This run uses the IHP SG13G2 PDK with a modified .lib file. The gates' delay, capacitance and power values were changed, so the results differ from those of the original IHP SG13G2. The other PDK files (.lef, .gds, wire RC) are unchanged.

### config.mk
export PLATFORM = ihp-sg13g2
export DESIGN_NAME = led_pattern_seq_flat
export DESIGN_NICKNAME = d
export VERILOG_FILES = /design/src/rtl/led_pattern_seq_if.sv /design/src/rtl/led_pattern_seq.sv /design/src/flat_wrapper.sv
export SDC_FILE = /design/constraint.sdc
export NUM_CORES = 1
export LEC_CHECK = 0
export BUFFER_PORTS_ARGS = -buffer_cell sg13g2_buf_2
export CORE_AREA = 18 18 112 115
export DETAILED_ROUTE_END_ITERATION = 16
export DIE_AREA = 0 0 130 133
export GPL_ROUTABILITY_DRIVEN = 1
export LIB_FILES = /design/modified/sg13g2_stdcell_typ_1p20V_25C.lib
export PLACE_DENSITY = 0.75
export SLEW_MARGIN = 20
export SYNTH_ARGS = -nofsm -noshare
export SYNTH_HDL_FRONTEND = slang
export SYNTH_SLANG_ARGS = --single-unit
export TNS_END_PERCENT = 20
### constraint.sdc
create_clock -name sys_clk -period 2.35 [get_ports sys_clk]
set_input_delay 0 -clock sys_clk [delete_from_list [all_inputs] [get_ports sys_clk]]
set_output_delay 0 -clock sys_clk [all_outputs]
set_load 0.005 [all_outputs]
### src/rtl/led_pattern_seq_if.sv
// Control and LED-drive bundle for led_pattern_seq.
// Optional duty input present only when LED_PWM_EN is defined.
interface led_pattern_seq_if #(
  parameter int LED_NUM = 8
);
  logic               run;
  logic [1:0]         mode;
  logic [1:0]         speed;
  logic [LED_NUM-1:0] led_out;
  logic               step_pulse;
`ifdef LED_PWM_EN
  logic [3:0]         duty;

  modport master (output run, mode, speed, duty, input led_out, step_pulse);
  modport slave  (input run, mode, speed, duty, output led_out, step_pulse);
`else
  modport master (output run, mode, speed, input led_out, step_pulse);
  modport slave  (input run, mode, speed, output led_out, step_pulse);
`endif
endinterface

### src/rtl/led_pattern_seq.sv
// LED pattern sequencer: prescaled step timer driving rotate / ping-pong / bar-fill patterns.
// Optional macro LED_PWM_EN adds a 16-level brightness gate on lit LEDs.
//
// dir state | meaning
// DIR_UP    | ping-pong lit bit moving toward MSB
// DIR_DOWN  | ping-pong lit bit moving toward bit0
module led_pattern_seq #(
  parameter int LED_NUM    = 8,
  parameter int CNT_MAX    = 24_999_999,
  parameter int ACTIVE_LOW = 1
) (
  input logic               sys_clk,
  input logic               sys_rst_n,
  led_pattern_seq_if.slave  bus
);

  localparam int CW = (CNT_MAX > 0) ? $clog2(CNT_MAX + 1) : 1;
  localparam logic [CW-1:0]      CNT_TC    = CW'(CNT_MAX);
  localparam logic [LED_NUM-1:0] PAT_START = LED_NUM'(1);
  localparam logic [LED_NUM-1:0] LED_OFF   = (ACTIVE_LOW != 0) ? '1 : '0;

  localparam logic [1:0] MODE_LEFT  = 2'b00;
  localparam logic [1:0] MODE_RIGHT = 2'b01;
  localparam logic [1:0] MODE_PING  = 2'b10;

  typedef enum logic {DIR_UP, DIR_DOWN} dir_e;

  logic [CW-1:0]      cnt_q, cnt_d;
  logic [2:0]         step_cnt_q, step_cnt_d;
  logic [LED_NUM-1:0] pattern_q, pattern_d;
  dir_e               dir_q, dir_d;
  logic [1:0]         mode_q, mode_d;
  logic               step_q, step_d;
  logic               step_pulse_q, step_pulse_d;
  logic [LED_NUM-1:0] led_out_q, led_out_d;
  logic [2:0]         step_tc;
  logic [LED_NUM-1:0] pat_next;
  dir_e               dir_next;
  logic [LED_NUM-1:0] lit;
`ifdef LED_PWM_EN
  logic [3:0]         pwm_cnt_q, pwm_cnt_d;
`endif

  // 2^speed - 1 in 3-bit arithmetic (speed 3 wraps 0 - 1 to 7)
  assign step_tc = (3'b001 << bus.speed) - 3'd1;

  always_comb begin
    pat_next = pattern_q;
    dir_next = dir_q;
    case (mode_q)
      MODE_LEFT:  pat_next = {pattern_q[LED_NUM-2:0], pattern_q[LED_NUM-1]};
      MODE_RIGHT: pat_next = {pattern_q[0], pattern_q[LED_NUM-1:1]};
      MODE_PING: begin
        if (dir_q == DIR_UP) begin
          if (pattern_q[LED_NUM-1]) begin
            pat_next = pattern_q >> 1;
            dir_next = DIR_DOWN;
          end else begin
            pat_next = pattern_q << 1;
          end
        end else begin
          if (pattern_q[0]) begin
            pat_next = pattern_q << 1;
            dir_next = DIR_UP;
          end else begin
            pat_next = pattern_q >> 1;
          end
        end
      end
      default:    pat_next = (&pattern_q) ? PAT_START : {pattern_q[LED_NUM-2:0], 1'b1};
    endcase
  end

  always_comb begin
    cnt_d      = cnt_q;
    step_cnt_d = step_cnt_q;
    pattern_d  = pattern_q;
    dir_d      = dir_q;
    mode_d     = bus.mode;
    step_d     = 1'b0;
    if (bus.mode != mode_q) begin
      cnt_d      = '0;
      step_cnt_d = '0;
      pattern_d  = PAT_START;
      dir_d      = DIR_UP;
    end else if (bus.run) begin
      if (cnt_q == CNT_TC) begin
        cnt_d = '0;
        if (step_cnt_q >= step_tc) begin
          step_cnt_d = '0;
          step_d     = 1'b1;
          pattern_d  = pat_next;
          dir_d      = dir_next;
        end else begin
          step_cnt_d = step_cnt_q + 3'd1;
        end
      end else begin
        cnt_d = cnt_q + CW'(1);
      end
    end
  end

`ifdef LED_PWM_EN
  assign pwm_cnt_d = pwm_cnt_q + 4'd1;
  assign lit       = pattern_q & {LED_NUM{pwm_cnt_q < bus.duty}};
`else
  assign lit       = pattern_q;
`endif

  // Pulse trails the pattern update by one cycle so it lines up with led_out
  assign step_pulse_d = step_q;
  assign led_out_d    = (ACTIVE_LOW != 0) ? ~lit : lit;

  always_ff @(posedge sys_clk or negedge sys_rst_n) begin
    if (!sys_rst_n) begin
      cnt_q        <= '0;
      step_cnt_q   <= '0;
      pattern_q    <= PAT_START;
      dir_q        <= DIR_UP;
      mode_q       <= MODE_LEFT;
      step_q       <= 1'b0;
      step_pulse_q <= 1'b0;
      led_out_q    <= LED_OFF;
`ifdef LED_PWM_EN
      pwm_cnt_q    <= '0;
`endif
    end else begin
      cnt_q        <= cnt_d;
      step_cnt_q   <= step_cnt_d;
      pattern_q    <= pattern_d;
      dir_q        <= dir_d;
      mode_q       <= mode_d;
      step_q       <= step_d;
      step_pulse_q <= step_pulse_d;
      led_out_q    <= led_out_d;
`ifdef LED_PWM_EN
      pwm_cnt_q    <= pwm_cnt_d;
`endif
    end
  end

  assign bus.led_out    = led_out_q;
  assign bus.step_pulse = step_pulse_q;

endmodule

### src/flat_wrapper.sv
// flat-port wrapper written by rule: the top's interface ports become plain ports
module led_pattern_seq_flat 
#(
  parameter int LED_NUM    = 8,
  parameter int CNT_MAX    = 24_999_999,
  parameter int ACTIVE_LOW = 1
)
  (sys_clk, sys_rst_n, bus_run, bus_mode, bus_speed, bus_led_out, bus_step_pulse);
  led_pattern_seq_if #(.LED_NUM(LED_NUM)) bus_i ();
  input logic sys_clk;
  input logic sys_rst_n;
  input wire logic [$bits(bus_i.run)-1:0] bus_run;
  input wire logic [$bits(bus_i.mode)-1:0] bus_mode;
  input wire logic [$bits(bus_i.speed)-1:0] bus_speed;
  output wire logic [$bits(bus_i.led_out)-1:0] bus_led_out;
  output wire logic [$bits(bus_i.step_pulse)-1:0] bus_step_pulse;
  assign bus_i.run = bus_run;
  assign bus_i.mode = bus_mode;
  assign bus_i.speed = bus_speed;
  assign bus_led_out = bus_i.led_out;
  assign bus_step_pulse = bus_i.step_pulse;
  led_pattern_seq #(.LED_NUM(LED_NUM), .CNT_MAX(CNT_MAX), .ACTIVE_LOW(ACTIVE_LOW)) u_core (.sys_clk(sys_clk), .sys_rst_n(sys_rst_n), .bus(bus_i));
endmodule
### ihp-sg13g2_excerpts/config.mk
# Some lines of ihp-sg13g2/config.mk
# A value set with ?= is a default, which the design's own settings replace.
export DONT_USE_CELLS += \
sg13g2_lgcp_1 \
sg13g2_sighold \
sg13g2_slgcp_1 \
sg13g2_dfrbp_2
export MIN_ROUTING_LAYER    ?= Metal2
export MAX_ROUTING_LAYER    ?= Metal5
### ihp-sg13g2_excerpts/tech.lef
# Some lines of ihp-sg13g2/lef/sg13g2_tech.lef
LAYER Metal1
  TYPE ROUTING ;
  DIRECTION HORIZONTAL ;
  PITCH 0.42 ;
  WIDTH 0.16 ;
END Metal1
LAYER Metal2
  TYPE ROUTING ;
  DIRECTION VERTICAL ;
  PITCH 0.48 ;
  WIDTH 0.20 ;
END Metal2
LAYER Metal3
  TYPE ROUTING ;
  DIRECTION HORIZONTAL ;
  PITCH 0.42 ;
  WIDTH 0.20 ;
END Metal3
LAYER Metal4
  TYPE ROUTING ;
  DIRECTION VERTICAL ;
  PITCH 0.48 ;
  WIDTH 0.20 ;
END Metal4
LAYER Metal5
  TYPE ROUTING ;
  DIRECTION HORIZONTAL ;
  PITCH 0.42 ;
  WIDTH 0.20 ;
END Metal5
# Some lines of ihp-sg13g2/lef/sg13g2_stdcell.lef
SITE CoreSite
  CLASS CORE ;
  SIZE 0.48 BY 3.78 ;
END CoreSite
### ihp-sg13g2_excerpts/setRC.tcl
# Some lines of ihp-sg13g2/setRC.tcl
# Resistance in kohm and capacitance in pF, per um of wire. Final timing uses extracted values instead.
set_layer_rc -layer Metal2 -resistance 2.53519E-03 -capacitance 1.69121E-04
set_layer_rc -layer Metal3 -resistance 1.54329E-03 -capacitance 1.82832E-04
set_layer_rc -layer Metal4 -resistance 6.31424E-04 -capacitance 1.66454E-04
set_layer_rc -layer Metal5 -resistance 6.84051E-04 -capacitance 8.57431E-05
set_wire_rc -signal -resistance 2.07259E-03 -capacitance 1.73072E-04
set_wire_rc -clock -resistance 2.48603E-03 -capacitance 1.44812E-04
### ihp-sg13g2_excerpts/modified/cells.lib
/* Modified .lib (not the original IHP SG13G2 values) */
/* Excerpt of the modified library that the flow read. Cells: for some kinds of gate, the type with
   the most total area after synthesis of run 1. It also covers part of the worst setup path after
   layout of run 1. Some of that path's arcs have their delay table, with only the index points near
   the path's slews and loads. Where several tables fit an arc's edges, the slowest sets its delay;
   tables that set no delay on this path are left out. Further tables are examples, with their first
   few index points only. Everything else is left out. */
/* /design/modified/sg13g2_stdcell_typ_1p20V_25C.lib (modified) */
library (sg13g2_stdcell_typ_1p20V_25C) {
  delay_model : table_lookup;
  capacitive_load_unit (1,pf);
  leakage_power_unit : "1pW";
  time_unit : "1ns";
  voltage_unit : "1V";
  input_threshold_pct_fall : 50;
  input_threshold_pct_rise : 50;
  nom_voltage : 1.2;
  output_threshold_pct_fall : 50;
  output_threshold_pct_rise : 50;
  slew_lower_threshold_pct_fall : 20;
  slew_lower_threshold_pct_rise : 20;
  slew_upper_threshold_pct_fall : 80;
  slew_upper_threshold_pct_rise : 80;
  power_lut_template (POWER_7x7ds1) {
    variable_1 : input_transition_time;
    variable_2 : total_output_net_capacitance;
  }
  lu_table_template (TIMING_DELAY_7x7ds1) {
    variable_1 : input_net_transition;
    variable_2 : total_output_net_capacitance;
  }
  power_lut_template (passive_POWER_7x1ds1) {
    variable_1 : input_transition_time;
  }
  cell (sg13g2_a21oi_1) {
    area : 9.072;
    cell_leakage_power : 265.587;
    pin (Y) {
      direction : "output";
      function : "!((A1*A2)+B1)";
      max_capacitance : 0.3;
    }
    pin (A1) {
      direction : "input";
      capacitance : 0.00334545;
      rise_capacitance : 0.00331437;
      fall_capacitance : 0.00337653;
    }
    pin (A2) {
      direction : "input";
      capacitance : 0.00338493;
      rise_capacitance : 0.00343636;
      fall_capacitance : 0.00333351;
    }
    pin (B1) {
      direction : "input";
      capacitance : 0.0031949;
      rise_capacitance : 0.00327317;
      fall_capacitance : 0.00311665;
    }
  }
  cell (sg13g2_a221oi_1) {
    area : 14.5152;
    pin (Y) {
      direction : "output";
      function : "!((A1*A2)+(B1*B2)+C1)";
      max_capacitance : 0.3;
      timing () {
        related_pin : "B2";
        timing_sense : negative_unate;
        timing_type : combinational;
        when : "(A1 * !A2 * B1 * !C1)";
        cell_fall (TIMING_DELAY_7x7ds1) {
          index_1 ("0.0966, 0.174");
          index_2 ("0.001, 0.0234, 0.039");
          values ( \
            "0.0872074, 0.198511, 0.269249", \
            "0.109463, 0.234051, 0.307442" \
          );
        }
      }
    }
    pin (A1) {
      direction : "input";
      capacitance : 0.00329287;
      rise_capacitance : 0.00326479;
      fall_capacitance : 0.00332095;
    }
    pin (A2) {
      direction : "input";
      capacitance : 0.00333274;
      rise_capacitance : 0.00338634;
      fall_capacitance : 0.00327915;
    }
    pin (B1) {
      direction : "input";
      capacitance : 0.00324623;
      rise_capacitance : 0.00323699;
      fall_capacitance : 0.00325546;
    }
    pin (B2) {
      direction : "input";
      capacitance : 0.00335285;
      rise_capacitance : 0.00342463;
      fall_capacitance : 0.00328109;
    }
    pin (C1) {
      direction : "input";
      capacitance : 0.00317005;
      rise_capacitance : 0.00325604;
      fall_capacitance : 0.00308406;
    }
  }
  cell (sg13g2_and2_1) {
    area : 9.072;
    cell_leakage_power : 229.809;
    pin (X) {
      direction : "output";
      function : "(A*B)";
      max_capacitance : 0.3;
    }
    pin (A) {
      direction : "input";
      capacitance : 0.00343246;
      rise_capacitance : 0.0034349;
      fall_capacitance : 0.00343;
    }
    pin (B) {
      direction : "input";
      capacitance : 0.00342376;
      rise_capacitance : 0.00349583;
      fall_capacitance : 0.0033517;
    }
  }
  cell (sg13g2_and4_2) {
    area : 16.3296;
    pin (X) {
      direction : "output";
      function : "(A*B*C*D)";
      max_capacitance : 0.6;
      timing () {
        related_pin : "B";
        timing_sense : positive_unate;
        timing_type : combinational;
        cell_rise (TIMING_DELAY_7x7ds1) {
          index_1 ("0.174, 0.3294");
          index_2 ("0.001, 0.0468");
          values ( \
            "0.317455, 0.467309", \
            "0.380999, 0.535499" \
          );
        }
      }
    }
    pin (A) {
      direction : "input";
      capacitance : 0.00320445;
      rise_capacitance : 0.00319268;
      fall_capacitance : 0.00321624;
    }
    pin (B) {
      direction : "input";
      capacitance : 0.00336498;
      rise_capacitance : 0.00341782;
      fall_capacitance : 0.00331216;
    }
    pin (C) {
      direction : "input";
      capacitance : 0.00336203;
      rise_capacitance : 0.00342737;
      fall_capacitance : 0.00329669;
    }
    pin (D) {
      direction : "input";
      capacitance : 0.00337109;
      rise_capacitance : 0.00344913;
      fall_capacitance : 0.00329304;
    }
  }
  cell (sg13g2_buf_1) {
    area : 7.2576;
    cell_leakage_power : 191.952;
    pin (X) {
      direction : "output";
      function : "A";
      max_capacitance : 0.3;
      timing () {
        related_pin : "A";
        timing_sense : positive_unate;
        timing_type : combinational;
        cell_fall (TIMING_DELAY_7x7ds1) {
          index_1 ("0.0966, 0.174, 0.3294");
          index_2 ("0.039, 0.0648");
          values ( \
            "0.214273, 0.283775", \
            "0.240212, 0.309899", \
            "0.277758, 0.347523" \
          );
        }
      }
    }
    pin (A) {
      direction : "input";
      capacitance : 0.00312348;
      rise_capacitance : 0.00316397;
      fall_capacitance : 0.00308299;
    }
  }
  cell (sg13g2_dfrbpq_1) {
    area : 48.9888;
    cell_leakage_power : 730.038;
    pin (Q) {
      direction : "output";
      function : "IQ";
      max_capacitance : 0.3;
      timing () {
        related_pin : "CLK";
        timing_sense : non_unate;
        timing_type : rising_edge;
        cell_rise (TIMING_DELAY_7x7ds1) {
          index_1 ("0.0186, 0.0966");
          index_2 ("0.0234, 0.039, 0.0648");
          values ( \
            "0.33455, 0.399957, 0.50848", \
            "0.39215, 0.457732, 0.565715" \
          );
        }
      }
    }
    pin (CLK) {
      direction : "input";
      capacitance : 0.00379446;
      rise_capacitance : 0.00406801;
      fall_capacitance : 0.00347532;
      internal_power () {
        rise_power (passive_POWER_7x1ds1) {
          index_1 ("0.0186, 0.0966");
          values ( \
            "0.0177853, 0.0171634" \
          );
        }
      }
    }
    pin (D) {
      direction : "input";
      capacitance : 0.00194488;
      rise_capacitance : 0.00193106;
      fall_capacitance : 0.00195872;
    }
    pin (RESET_B) {
      direction : "input";
      capacitance : 0.00696872;
      rise_capacitance : 0.00698233;
      fall_capacitance : 0.00695738;
    }
    ff (IQ,IQN) {
      clear : "RESET_B'";
      clocked_on : "CLK";
      next_state : "D";
    }
  }
  cell (sg13g2_inv_1) {
    area : 5.4432;
    cell_leakage_power : 127.896;
    pin (Y) {
      direction : "output";
      function : "!(A)";
      max_capacitance : 0.3;
      timing () {
        related_pin : "A";
        timing_sense : negative_unate;
        timing_type : combinational;
        cell_rise (TIMING_DELAY_7x7ds1) {
          index_1 ("0.0186, 0.0966, 0.174");
          index_2 ("0.001, 0.0234");
          values ( \
            "0.0191252, 0.0789541", \
            "0.0370451, 0.118462", \
            "0.0459971, 0.149758" \
          );
        }
      }
    }
    pin (A) {
      direction : "input";
      capacitance : 0.00389973;
      rise_capacitance : 0.00397011;
      fall_capacitance : 0.00382937;
    }
  }
  cell (sg13g2_mux2_1) {
    area : 18.144;
    cell_leakage_power : 628.164;
    pin (X) {
      direction : "output";
      function : "(!S*A0)+(S*A1)";
      max_capacitance : 0.3;
      timing () {
        related_pin : "A0";
        timing_sense : positive_unate;
        timing_type : combinational;
        cell_rise (TIMING_DELAY_7x7ds1) {
          index_1 ("0.0186, 0.0966");
          index_2 ("0.001, 0.0234, 0.039");
          values ( \
            "0.131419, 0.248891, 0.322731", \
            "0.190493, 0.30852, 0.38252" \
          );
        }
      }
    }
    pin (A0) {
      direction : "input";
      capacitance : 0.00375374;
      rise_capacitance : 0.00381106;
      fall_capacitance : 0.00369641;
    }
    pin (A1) {
      direction : "input";
      capacitance : 0.00389422;
      rise_capacitance : 0.00395132;
      fall_capacitance : 0.00383713;
    }
    pin (S) {
      direction : "input";
      capacitance : 0.00681792;
      rise_capacitance : 0.0068804;
      fall_capacitance : 0.00675544;
    }
  }
  cell (sg13g2_nand4_1) {
    area : 10.8864;
    cell_leakage_power : 141.936;
    pin (Y) {
      direction : "output";
      function : "!(A*B*C*D)";
      max_capacitance : 0.3;
      timing () {
        related_pin : "B";
        timing_sense : negative_unate;
        timing_type : combinational;
        cell_fall (TIMING_DELAY_7x7ds1) {
          index_1 ("0.0186, 0.0966, 0.174, 0.3294");
          index_2 ("0.001, 0.0234, 0.039");
          values ( \
            "0.0804822, 0.281594, 0.419831", \
            "0.109728, 0.317784, 0.4567", \
            "0.130556, 0.352102, 0.492039", \
            "0.16065, 0.414516, 0.560294" \
          );
        }
      }
    }
    pin (A) {
      direction : "input";
      capacitance : 0.003072;
      rise_capacitance : 0.00310564;
      fall_capacitance : 0.00303835;
    }
    pin (B) {
      direction : "input";
      capacitance : 0.00322106;
      rise_capacitance : 0.00332447;
      fall_capacitance : 0.00311765;
    }
    pin (C) {
      direction : "input";
      capacitance : 0.0032411;
      rise_capacitance : 0.00335811;
      fall_capacitance : 0.0031241;
    }
    pin (D) {
      direction : "input";
      capacitance : 0.00320929;
      rise_capacitance : 0.00333976;
      fall_capacitance : 0.00307884;
    }
  }
  cell (sg13g2_nor2_1) {
    area : 7.2576;
    cell_leakage_power : 191.553;
    pin (Y) {
      direction : "output";
      function : "!(A+B)";
      max_capacitance : 0.3;
      internal_power () {
        related_pin : "B";
        rise_power (POWER_7x7ds1) {
          index_1 ("0.0186, 0.0966");
          index_2 ("0.001, 0.0234, 0.039");
          values ( \
            "0.00311319, 0.00369548, 0.00369898", \
            "0.00299693, 0.00334247, 0.00339197" \
          );
        }
      }
    }
    pin (A) {
      direction : "input";
      capacitance : 0.00352719;
      rise_capacitance : 0.00349413;
      fall_capacitance : 0.00356025;
    }
    pin (B) {
      direction : "input";
      capacitance : 0.00338611;
      rise_capacitance : 0.00347161;
      fall_capacitance : 0.00330059;
    }
  }
  cell (sg13g2_nor3_1) {
    area : 9.072;
    pin (Y) {
      direction : "output";
      function : "!(A+B+C)";
      max_capacitance : 0.3;
      timing () {
        related_pin : "B";
        timing_sense : negative_unate;
        timing_type : combinational;
        cell_rise (TIMING_DELAY_7x7ds1) {
          index_1 ("0.0186, 0.0966, 0.174, 0.3294");
          index_2 ("0.001, 0.0234");
          values ( \
            "0.079175, 0.299883", \
            "0.107096, 0.331772", \
            "0.12479, 0.360898", \
            "0.14812, 0.416501" \
          );
        }
      }
    }
    pin (A) {
      direction : "input";
      capacitance : 0.00349274;
      rise_capacitance : 0.00344535;
      fall_capacitance : 0.00354011;
    }
    pin (B) {
      direction : "input";
      capacitance : 0.00350582;
      rise_capacitance : 0.00349467;
      fall_capacitance : 0.00351698;
    }
    pin (C) {
      direction : "input";
      capacitance : 0.00336256;
      rise_capacitance : 0.00345237;
      fall_capacitance : 0.00327275;
    }
  }
  cell (sg13g2_o21ai_1) {
    area : 9.072;
    cell_leakage_power : 326.731;
    pin (Y) {
      direction : "output";
      function : "!((A1+A2)*B1)";
      max_capacitance : 0.3;
      timing () {
        related_pin : "A1";
        timing_sense : negative_unate;
        timing_type : combinational;
        cell_rise (TIMING_DELAY_7x7ds1) {
          index_1 ("0.0186, 0.0966, 0.174");
          index_2 ("0.001, 0.0234, 0.039");
          values ( \
            "0.0688467, 0.230336, 0.340914", \
            "0.0982087, 0.263713, 0.374582", \
            "0.117301, 0.292278, 0.403553" \
          );
        }
      }
    }
    pin (A1) {
      direction : "input";
      capacitance : 0.00431558;
      rise_capacitance : 0.00443415;
      fall_capacitance : 0.00419702;
    }
    pin (A2) {
      direction : "input";
      capacitance : 0.00427597;
      rise_capacitance : 0.00451525;
      fall_capacitance : 0.00403668;
    }
    pin (B1) {
      direction : "input";
      capacitance : 0.00410833;
      rise_capacitance : 0.00422351;
      fall_capacitance : 0.00399314;
    }
  }
  cell (sg13g2_or3_1) {
    area : 12.7008;
    cell_leakage_power : 142.65;
    pin (X) {
      direction : "output";
      function : "(A+B+C)";
      max_capacitance : 0.3;
      timing () {
        related_pin : "A";
        timing_sense : positive_unate;
        timing_type : combinational;
        cell_rise (TIMING_DELAY_7x7ds1) {
          index_1 ("0.0186, 0.0966");
          index_2 ("0.001, 0.0234");
          values ( \
            "0.0819866, 0.16789", \
            "0.133911, 0.220316" \
          );
        }
      }
    }
    pin (A) {
      direction : "input";
      capacitance : 0.00277583;
      rise_capacitance : 0.00278715;
      fall_capacitance : 0.00276452;
    }
    pin (B) {
      direction : "input";
      capacitance : 0.00270456;
      rise_capacitance : 0.00274389;
      fall_capacitance : 0.00266524;
    }
    pin (C) {
      direction : "input";
      capacitance : 0.0025713;
      rise_capacitance : 0.00267435;
      fall_capacitance : 0.00246825;
    }
  }
  cell (sg13g2_xor2_1) {
    area : 14.5152;
    cell_leakage_power : 295.707;
    pin (X) {
      direction : "output";
      function : "(A^B)";
      max_capacitance : 0.3;
      timing () {
        related_pin : "A";
        timing_sense : non_unate;
        timing_type : combinational;
        cell_rise (TIMING_DELAY_7x7ds1) {
          index_1 ("0.0186, 0.0966");
          index_2 ("0.001, 0.0234");
          values ( \
            "0.103358, 0.335574", \
            "0.153718, 0.39383" \
          );
        }
      }
      internal_power () {
        related_pin : "B";
        rise_power (POWER_7x7ds1) {
          index_1 ("0.0186, 0.0966, 0.174");
          index_2 ("0.001, 0.0234, 0.039");
          values ( \
            "0.00786684, 0.00740331, 0.00716366", \
            "0.00709535, 0.0070339, 0.00687906", \
            "0.00692304, 0.00694649, 0.00683286" \
          );
        }
      }
    }
    pin (A) {
      direction : "input";
      capacitance : 0.00792847;
      rise_capacitance : 0.00802284;
      fall_capacitance : 0.00783409;
    }
    pin (B) {
      direction : "input";
      capacitance : 0.00708714;
      rise_capacitance : 0.00719914;
      fall_capacitance : 0.00697514;
    }
  }
}
The following results are with the modified .lib, not the original.
Use of the excerpt's cells after synthesis of run 1:

Cells by type
* dfrbpq_1: count 49, total area 2400.5 um^2
* nor2_1: count 28, total area 203.2 um^2
* xor2_1: count 13, total area 188.7 um^2
* nand4_1: count 15, total area 163.3 um^2
* a21oi_1: count 15, total area 136.1 um^2
* inv_1: count 22, total area 119.8 um^2
* nor3_1: count 13, total area 117.9 um^2
* a221oi_1: count 8, total area 116.1 um^2
* o21ai_1: count 10, total area 90.7 um^2
* and2_1: count 7, total area 63.5 um^2
* buf_1: count 6, total area 43.5 um^2
* or3_1: count 2, total area 25.4 um^2
* mux2_1: count 1, total area 18.1 um^2
* and4_2: count 1, total area 16.3 um^2
* types not in the excerpt (19): count 99, total area 1039.6 um^2
* total: count 289, total area 4742.8 um^2

Slew, load and delay along the final worst setup path of run 1:

Loads are pin plus wire capacitance. Wire resistance can move a delay away from a plain table lookup.

* kind: reg2reg
* clock arrival at the launching flip-flop: 0.3182 ns

Arcs
* dfrbpq_1: timing arc CLK->Q, edges rise->rise, wire delay to the input 0.0000 ns, input slew 0.0678 ns, fanout 6, output load 0.0281 pF, arc delay 0.3904 ns, arrival at the output 0.7085 ns
* and4_2: timing arc B->X, edges rise->rise, wire delay to the input 0.0001 ns, input slew 0.1804 ns, fanout 4, output load 0.0167 pF, arc delay 0.3716 ns, arrival at the output 1.0802 ns
* nand4_1: timing arc B->Y, edges rise->fall, wire delay to the input 0.0002 ns, input slew 0.1016 ns, fanout 4, output load 0.0171 pF, arc delay 0.2612 ns, arrival at the output 1.3416 ns
* nand3b_1: timing arc A_N->Y, edges fall->fall, wire delay to the input 0.0001 ns, input slew 0.2606 ns, fanout 5, output load 0.0270 pF, arc delay 0.3414 ns, arrival at the output 1.6831 ns
* buf_1: timing arc A->X, edges fall->fall, wire delay to the input 0.0004 ns, input slew 0.2855 ns, fanout 8, output load 0.0439 pF, arc delay 0.2799 ns, arrival at the output 1.9634 ns
* nor3_1: timing arc B->Y, edges fall->rise, wire delay to the input 0.0007 ns, input slew 0.1720 ns, fanout 1, output load 0.0058 pF, arc delay 0.1751 ns, arrival at the output 2.1392 ns
* a221oi_1: timing arc B2->Y, edges rise->fall, wire delay to the input 0.0001 ns, input slew 0.1362 ns, fanout 1, output load 0.0023 pF, arc delay 0.1057 ns, arrival at the output 2.2450 ns

* data arrival time: 2.2450 ns
* data required time: 2.4761 ns
* path slack: 0.2311 ns

The following results are with the modified .lib, not the original.
==> parameters.txt, run 1 <==
Parameter                              Value

Status
  Result of the run    completed

Synth
  Dominant cells by area after synthesis    sg13g2_dfrbpq_1 51%, sg13g2_nor2_1 4.3%, sg13g2_xor2_1 4.0%
  Fraction of the yosys area taken by sequential cells    50.6%
  Library cell with the highest instance count after synthesis    sg13g2_dfrbpq_1
  Average cell area after synthesis    16.4 µm²
  Synthesis-stage register bit count    49
  Dominant register cell in the synthesized netlist    sg13g2_dfrbpq_1
  YS warnings    1
  Library cell with the largest summed area after synthesis    sg13g2_dfrbpq_1
  Proportion of netlist area held by the largest area contributor    50.6%
  Synthesized Nets    296
  Post-synthesis cell count    289
  Combined area of all synthesized cells    0.00474 mm²
  Library cells used by synthesis    33
  Ranking of synthesized cells by instance count    49 x sg13g2_dfrbpq_1, 28 x sg13g2_nor2_1, 22 x sg13g2_inv_1

Setup path
  Reg-to-reg critical path startpoint    u_core.cnt_q[18]$_DFFE_PN0P_
  WS Path Type    register to register
  Register-to-register path setup slack    230 ps
  Cell-by-cell trace of the critical path    and4_2 > nand4_1 > nand3b_1 > buf_1 > nor3_1 > a221oi_1
  Critical Path Fanout Max    8
  Worst r2r dst    u_core.lit[5]$_DFFE_PN0P_
  Worst Setup Start Kind    register
  Cells on worst reg2reg path    6
  Category of the worst setup path capture point    register
  Data required time of the worst path    2480 ps
  Largest stage delay on the critical path    390 ps
  Arrival time at the worst endpoint    2240 ps
  Critical path launch point    u_core.cnt_q[18]$_DFFE_PN0P_
  Critical-path top delay cell    sg13g2_dfrbpq_1

CTS
  Clock-pin slew of the registers on the worst-case setup and hold paths    70 ps
  Number of hold-repair buffers added at the cts stage    2
  Clock Latency Late Sink    320 ps
  Clock Tree Root    sg13g2_buf_4
  H-Tree Level Count    3
  Number of CTS-inserted buffers    9
  CTS tree    built
  CTS sink cnt    49
  Number of gates resized after cts    0
  Max clock buf depth    2
  Post CTS Setup Buffer Count    0

STA
  Fin. Hold Viols    0
  Final setup vio count    0
  Slew headroom    82.2%
  Fmax    0.472 GHz
  Aggregate negative setup slack    0 ps
  Share of the clock period used by the worst path    90.2%
  Final max-slew violation count    0
  Setup repair after global routing missed its margin    no
  Least-Margin Pin Slew    446 ps
  Skew final    10.3 ps
  Number of max-fanout violations in the final report    0
  Final critical-path required period    2120 ps

Placement
  Cell area after placement    0.00496 mm²
  Detailed-placement wirelength estimate    5.76 mm
  Final weighted congestion of routability-driven global placement    0.468
  Number of port buffers    15

GRT
  Maximum number of pins on one net before global-route repair    9
  Number of global-route vias before repair    2,167
  Wire length of the first global-routing pass    12.7 mm
  Remaining global-route overflow    0
  Antenna violations before repair    0
  GRT Resource Usage Total    6.46%

Layout
  Area added between synthesis and finish    8.88%
  Number of nets in the final layout    336
  Share of post-route cells with drive strength above 1    10.2%
  Number of diodes    0
  Util after Layout    58.4%
  Final instance area    0.00516 mm²

Power and ir drop
  PD cells    442 mW/mm²
  Post-layout total power    2.28 mW
  Leakage power total    318 nW
  Maximum vdd drop    4.04 mV

Min path
  Type of the most critical hold path    input port to async pin

Routing
  Number of vias in the routed layout    2,092
  Total iterations of the first detailed-routing run    4
  Routed length on Metal4    155 µm
  Vias per Instance    6.26
  Sum of Metal3 wire segment lengths after detailed routing    3.30 mm
  WL Metal2    4.07 mm
  Detailed-route DRC error count    0
  Average wire length per cell after detail routing    22.5 µm
  Drt total wl    7.53 mm
  Post-DRT Antenna Nets    0
  Iteration-0 DRC Markers    153

Floorplanning
  IO Pins    16
  Well Taps    0
  Number of placement rows    25
  Total die area    0.0173 mm²
  Initial cell density of the core    53.6%
  Die span in x    130 µm
  Core footprint    0.00885 mm²
  Die Ht    133 µm

Run
  Maximum Capacitance Violations    0
==> flip-flops by register name, indices dropped and copies added (netlist names) <==
register / count
u_core.step_pulse_d: 1
u_core.lit: 8
u_core.bus.step_pulse: 1
u_core.bus.led_out: 8
u_core.cnt_q: 25
u_core.step_cnt_q: 3
u_core.dir_q: 1
u_core.mode_q: 2
==> per-layer routing <==
layer	GRT usage (%)	up-vias	share of wire, %
Metal5	0	-	0
Metal4	0.250	0	2.1
Metal3	9.78	33	44
Metal2	16.9	922	54
Metal1	-	1137	-
==> where the power goes <==
part | total [mW] | internal, mW | switching [mW]
Clock | 0.409 | 0.179 | 0.230
Sequential | 1.80 | 1.80 | 0.00369
Combinational | 0.0716 | 0.0243 | 0.0472
Total | 2.28 | 2.00 | 0.281
==> stage by stage <==
stage	hold slack, ps	worst slack (ps)	instances
2_1_floorplan	48.7	605	289
3_3_place_gp	148	347	316
3_5_place_dp	150	277	316
4_1_cts	19.4	255	334
5_1_grt	0.913	23.7	334
6_report	28.5	231	334
==> logic make-up (layout without fill, tap and decap cells) <==
family	Yosys count	in the layout	share of synthesized area [%]
DFF	49	49	50.6
buffers and inverters	30	75	3.94
and+or+nand+nor	147	147	29.2
xor gates and xnor gates	23	23	7.04
muxes	1	1	0.383
AOI/OAI and AO/OA	39	39	8.80
==> worst max path at each step <==
stage                           endpoint  slack [ps]  cells past startpoint
2_1_floorplan  u_core.lit[1]$_DFFE_PN0P_         610                      5
3_3_place_gp   u_core.lit[6]$_DFFE_PN0P_         350                      6
3_5_place_dp   u_core.lit[4]$_DFFE_PN0P_         280                      6
4_1_cts        u_core.lit[5]$_DFFE_PN0P_         250                      6
5_1_grt        u_core.lit[4]$_DFFE_PN0P_          20                      6
6_report       u_core.lit[5]$_DFFE_PN0P_         230                      6
==> worst max-delay path: cells and delay by family (launching register included) <==
family / cells / cell delay (ps)
DFF: 1 / 390
buffers and inverters: 1 / 280
and+or+nand+nor: 4 / 1150
AOI/OAI and AO/OA: 1 / 110
==> layout make-up <==
| type | count | area (µm²) |
|---|---|---|
| multi-input combinational | 210 | 2160 |
| sequential | 49 | 2400 |
| clock buffer | 9 | 131 |
| inverter | 22 | 120 |
| fill | 475 | 3680 |
| timing repair buffer | 37 | 319 |
| clock inverter | 7 | 38.1 |
==> cell usage in the layout, fill, tap and decap left out, types with 4 or more instances in the layout <==
cell / n
sg13g2_nand4_1: 15
sg13g2_buf_4: 9
sg13g2_nand3_1: 15
sg13g2_buf_1: 17
sg13g2_inv_1: 29
sg13g2_buf_2: 18
sg13g2_nor4_1: 8
sg13g2_nand2b_1: 10
sg13g2_and2_1: 7
sg13g2_xor2_1: 13
sg13g2_nor2_1: 28
sg13g2_a21oi_1: 15
sg13g2_a221oi_1: 8
sg13g2_nor2b_1: 9
sg13g2_xnor2_1: 10
sg13g2_and4_1: 4
sg13g2_nor3_1: 13
sg13g2_nand2_1: 20
sg13g2_a21o_1: 5
sg13g2_o21ai_1: 10
sg13g2_dfrbpq_1: 49
Note: power is estimated with default switching activity, not from simulation.
==> inputs of run 2 (changes only) <==
--- a/config.mk
+++ b/config.mk
@@ -12,4 +12,5 @@
 export GPL_ROUTABILITY_DRIVEN = 1
 export LIB_FILES = /design/modified/sg13g2_stdcell_typ_1p20V_25C.lib
+export MAX_ROUTING_LAYER = Metal4
 export PLACE_DENSITY = 0.75
 export SLEW_MARGIN = 20
==> constraint.sdc (replaced) <==
create_clock -name sys_clk -period 2.35 [get_ports sys_clk]
set_input_delay 0.1175 -clock sys_clk [delete_from_list [all_inputs] [get_ports sys_clk]]
set_output_delay 0.1175 -clock sys_clk [all_outputs]
set_load 0.005 [all_outputs]
The following results are with the modified .lib, not the original.
==> run 2 against run 1 <==
Net effect: flip-flop and latch count stayed put; largest cell class unchanged; global-route usage is 2.2 points higher; critical path depth did not move; power is 0.11% lower; final area up 0.35%.
==> parameters.txt, run 2 (same netlist as run 1, synthesis figures left out) <==
Parameter                              Value

Status
  Result of the run    completed

Floorplanning
  Core footprint    0.00885 mm²
  Die span in x    130 µm
  IO Pins    16
  Well Taps    0
  Number of placement rows    25
  Die Ht    133 µm
  Initial cell density of the core    53.6%
  Total die area    0.0173 mm²

Power and ir drop
  Leakage power total    312 nW
  Power share of the combinational group    3.1%
  Internal Pwr Total    2.00 mW
  Sw power    0.278 mW
  Sequential group share of total power    79.0%
  PD cells    440 mW/mm²
  Maximum vdd drop    3.17 mV
  Net switching fraction of the power    12.2%
  Relative contribution of the clock network to total power    17.8%
  Post-layout total power    2.28 mW

Routing
  Number of vias in the routed layout    2,133
  Total iterations of the first detailed-routing run    4
  Post-DRT Antenna Nets    0
  Vias per Instance    6.33
  Sum of Metal3 wire segment lengths after detailed routing    3.27 mm
  Average wire length per cell after detail routing    22.1 µm
  Drt total wl    7.46 mm
  Detailed-route DRC error count    0
  WL Metal2    4.03 mm
  Routed length on Metal4    162 µm
  Iteration-0 DRC Markers    141

Layout
  Register name with the most flops    u_core.cnt_q
  Area added between synthesis and finish    9.26%
  Number of nets in the final layout    339
  Leading cell type in the layout, fill and taps excluded    sg13g2_dfrbpq_1
  Fill cell total of the finished layout    494
  Total area of multi-input combinational cells    0.00216 mm²
  Area taken by flip-flops and latches    0.00240 mm²
  Number of diodes    0
  Flip-flop count of the largest register after layout    25
  Final instance area    0.00518 mm²
  Share of post-route cells with drive strength above 1    9.50%
  Top library cells by usage in the layout, fill and taps aside    49 x sg13g2_dfrbpq_1, 29 x sg13g2_inv_1, 28 x sg13g2_nor2_1, 22 x sg13g2_buf_1, 20 x sg13g2_nand2_1

CTS
  Max clock buf depth    2
  Clock Tree Root    sg13g2_buf_4
  Number of CTS-inserted buffers    9
  CTS tree    built
  Clock-pin slew of the registers on the worst-case setup and hold paths    70 ps
  CTS sink cnt    49
  Clock Latency Late Sink    310 ps
  H-Tree Level Count    3

STA
  Number of max-fanout violations in the final report    0
  Share of the clock period used by the worst path    91.1%
  Final max-slew violation count    0
  Fin. Hold Viols    0
  Setup repair after global routing missed its margin    no
  Slew headroom    83.3%
  Fmax    0.467 GHz
  Minimum hold slack    142 ps
  Aggregate negative setup slack    0 ps
  Skew final    6.90 ps
  Final critical-path required period    2140 ps
  Least-Margin Pin Slew    418 ps
  Final setup vio count    0

Placement
  Final weighted congestion of routability-driven global placement    0.593
  Detailed-placement wirelength estimate    5.74 mm
  Cell area after placement    0.00498 mm²
  Number of port buffers    15

Setup path
  Cells on worst reg2reg path    6
  Cell-by-cell trace of the critical path    and4_2 > nand4_1 > nand3b_1 > buf_1 > nor3_1 > a221oi_1
  Worst r2r dst    u_core.lit[5]$_DFFE_PN0P_
  Critical-path top delay cell    sg13g2_dfrbpq_1
  Data required time of the worst path    2470 ps
  Worst Setup Start Kind    register
  Reg-to-reg critical path startpoint    u_core.cnt_q[18]$_DFFE_PN0P_
  Category of the worst setup path capture point    register
  Arrival time at the worst endpoint    2260 ps
  Largest stage delay on the critical path    400 ps
  WS Path Type    register to register
  Register-to-register path setup slack    210 ps
  Critical Path Fanout Max    6

GRT
  Antenna violations before repair    0
  GRT Resource Usage Total    8.70%
  Number of global-route vias before repair    2,147
  Remaining global-route overflow    0
  Maximum number of pins on one net before global-route repair    9
  Wire length of the first global-routing pass    12.5 mm

Run
  Maximum Capacitance Violations    0

Min path
  Type of the most critical hold path    input port to async pin
[run 2: repair_timing]
| action | CTS | global route |
|---|---|---|
| endpoints found under the hold margin | 2 | 0 |
| setup buffers | 0 | 0 |
| gates resized for setup | 0 | 0 |
| hold buffers | 2 | 0 |
[run 2: per-layer routing]
| layer | track usage, % | part of all wire [%] |
|---|---|---|
| Metal5 | - | 0 |
| Metal4 | 0.139 | 2.2 |
| Metal3 | 9.33 | 44 |
| Metal2 | 16.4 | 54 |
[run 2: power groups by stage]
stage | Sequential, mW | Combinational, mW | Clock, mW
2_1_floorplan | 1.84 | 0.0358 | 0
3_3_place_gp | 1.84 | 0.0684 | 0
3_5_place_dp | 1.84 | 0.0696 | 0
4_1_cts | 1.80 | 0.0722 | 0.415
5_1_grt | 1.80 | 0.0793 | 0.448
6_report | 1.80 | 0.0717 | 0.406
[run 2: layout make-up]
class	count	area share, %
Timing Repair Buffer	40	6.51
Clock inverter	7	0.735
Inverter	22	2.31
Multi-Input combinational cell	210	41.6
Clock buffer	9	2.52
Sequential cell	49	46.3
[run 2: how the worst max path moves through the flow]
stage,cells past startpoint,start,to
after global routing,6,u_core.cnt_q[18]$_DFFE_PN0P_,u_core.lit[4]$_DFFE_PN0P_
after global placement,6,u_core.cnt_q[18]$_DFFE_PN0P_,u_core.lit[6]$_DFFE_PN0P_
after detailed placement,6,u_core.cnt_q[18]$_DFFE_PN0P_,u_core.lit[3]$_DFFE_PN0P_
after floorplan,5,u_core.cnt_q[18]$_DFFE_PN0P_,u_core.lit[1]$_DFFE_PN0P_
after CTS,6,u_core.cnt_q[18]$_DFFE_PN0P_,u_core.lit[5]$_DFFE_PN0P_
final,6,u_core.cnt_q[18]$_DFFE_PN0P_,u_core.lit[5]$_DFFE_PN0P_
[run 2: worst max-delay path, delay by kind of cell (launching register included)]
family	cells	cell delay [ps]
buf+inv	1	240
compound gates	1	110
flops	1	400
simple gates	4	1200
[run 2: metrics by stage]
stage | std cells | worst slack [ps] | util (%)
CTS | 337 | 240 | 58.6
detailed placement | 319 | 283 | 56.3
finish | 337 | 210 | 58.6
floorplan | 289 | 605 | -
global route | 337 | 43.8 | 58.6
global placement | 319 | 372 | 56.3
==> inputs of run 3 (changes only) <==
Settings changed: REMOVE_ABC_BUFFERS set to 1.
The following results are with the modified .lib, not the original.
==> run 3 against run 2 <==
Net effect: setup slack improved by 14 ps; final cell count decreased by 0.59%; flip-flop and latch count unchanged; global-route usage increased by 0.43 points; routed wire length increased by 2.1%; register-to-register slack about the same.
==> parameters.txt, run 3 (same netlist as run 1, synthesis figures left out) <==
Parameter                              Value

Status
  Result of the run    completed

CTS
  CTS sink cnt    49
  Number of hold-repair buffers added at the cts stage    2
  Number of gates resized after cts    0
  Clock-pin slew of the registers on the worst-case setup and hold paths    80 ps
  Post CTS Setup Buffer Count    0
  Clock Latency Late Sink    320 ps
  Max clock buf depth    2
  Number of CTS-inserted buffers    9
  CTS tree    built
  H-Tree Level Count    3
  Clock Tree Root    sg13g2_buf_4

Min path
  Type of the most critical hold path    input port to async pin

Setup path
  Worst Setup Start Kind    register
  Category of the worst setup path capture point    register
  Arrival time at the worst endpoint    2250 ps
  Critical-path top delay cell    sg13g2_dfrbpq_1
  Data required time of the worst path    2470 ps
  Critical Path Fanout Max    8
  Cell class contributing the biggest share of worst-path delay    simple AND/OR/NAND/NOR gates
  WS Path Type    register to register
  Cell-by-cell trace of the critical path    and4_2 > nand4_1 > nand3b_1 > buf_1 > nor3_1 > a221oi_1
  Largest stage delay on the critical path    400 ps
  Buf+Inv Stages, Crit Path    1

STA
  Slew headroom    82.8%
  Fin. Hold Viols    0
  Share of the clock period used by the worst path    90.5%
  Skew final    9.73 ps
  Final max-slew violation count    0
  Setup repair after global routing missed its margin    no
  Fmax    0.470 GHz
  Least-Margin Pin Slew    432 ps
  Minimum hold slack    125 ps
  Number of max-fanout violations in the final report    0
  Final critical-path required period    2130 ps
  Aggregate negative setup slack    0 ps
  Final setup vio count    0

Routing
  Post-DRT Antenna Nets    0
  Number of vias in the routed layout    2,151
  Detailed-route DRC error count    0
  Total iterations of the first detailed-routing run    4
  Vias per Instance    6.42
  Iteration-0 DRC Markers    120
  Average wire length per cell after detail routing    22.8 µm
  Drt total wl    7.62 mm

Power and ir drop
  PD cells    442 mW/mm²
  Leakage power total    320 nW
  Post-layout total power    2.29 mW
  Maximum vdd drop    3.50 mV

GRT
  GRT Resource Usage Total    9.13%
  Antenna violations before repair    0
  Remaining global-route overflow    0
  Maximum number of pins on one net before global-route repair    9
  Number of global-route vias before repair    2,261
  Wire length of the first global-routing pass    13.0 mm

Floorplanning
  IO Pins    16
  Initial cell density of the core    53.6%
  Total die area    0.0173 mm²
  Die span in x    130 µm
  Core footprint    0.00885 mm²
  Well Taps    0
  Number of placement rows    25
  Die Ht    133 µm

Layout
  Fill cell total of the finished layout    472
  Flip-flop count of the largest register after layout    25
  Final instance area    0.00517 mm²
  Number of nets in the final layout    337
  Number of diodes    0
  Area added between synthesis and finish    8.99%
  Area taken by flip-flops and latches    0.00240 mm²
  Share of post-route cells with drive strength above 1    9.85%
  Leading cell type in the layout, fill and taps excluded    sg13g2_dfrbpq_1
  Post-route non-filler standard cell count    335
  Top library cells by usage in the layout, fill and taps aside    49 x sg13g2_dfrbpq_1, 29 x sg13g2_inv_1, 28 x sg13g2_nor2_1, 20 x sg13g2_nand2_1, 19 x sg13g2_buf_1
  Total area of multi-input combinational cells    0.00216 mm²
  Register name with the most flops    u_core.cnt_q

Placement
  Number of cells in the design after placement    317
  Detailed-placement wirelength estimate    5.71 mm
  Cell area after placement    0.00497 mm²
  Final weighted congestion of routability-driven global placement    0.568
  Number of port buffers    15

Run
  Maximum Capacitance Violations    0
==> run 3: changes by cell type in the layout (fill, tap and decap cells not counted) <==
| cell | delta |
|---|---|
| sg13g2_buf_1 | -3 |
| sg13g2_buf_2 | +1 |
==> run 3: through the flow <==
step                util [%]  setup WS, ps
global route            58.4          64.7
global placement        56.2           373
detailed placement      56.2           294
finish                  58.4           224
CTS                     58.4           255
floorplan                  -           356
==> run 3: path summary, 6_finish.rpt <==
kind	start	endpoint	slack [ps]	depth (start not counted)
max in group asynchronous	sys_rst_n	u_core.lit[0]$_DFFE_PN1P_	1460	3
hold / removal	sys_rst_n	u_core.cnt_q[22]$_DFFE_PN0P_	130	1
setup / recovery	u_core.cnt_q[18]$_DFFE_PN0P_	u_core.lit[2]$_DFFE_PN0P_	220	6
min in group sys_clk	bus_speed[1]	u_core.dir_q$_DFFE_PN0P_	310	5
setup reg to reg	u_core.cnt_q[18]$_DFFE_PN0P_	u_core.lit[2]$_DFFE_PN0P_	220	6
hold reg to reg	u_core.step_pulse_d$_DFF_PN0_	u_core.bus.step_pulse$_DFF_PN0_	320	0
==> run 3: metal layers <==
metal	track usage, %	routed length [µm]	share of wire, %
Metal4	0	112	1.5
Metal2	17.1	4150	54
Metal5	-	0	0
Metal3	9.94	3360	44
==> run 3: layout make-up <==
cell class / instances / area share, %
Clock buffer: 9 / 2.53
Clock inverter: 7 / 0.737
Inverter: 22 / 2.32
Multi-Input combinational cell: 210 / 41.7
Sequential cell: 49 / 46.4
Timing Repair Buffer: 38 / 6.28
==> run 3: power by group <==
| part | internal (mW) | switching [mW] |
|---|---|---|
| Sequential | 1.80 | 0.00386 |
| Clock | 0.179 | 0.234 |
| Combinational | 0.0244 | 0.0484 |
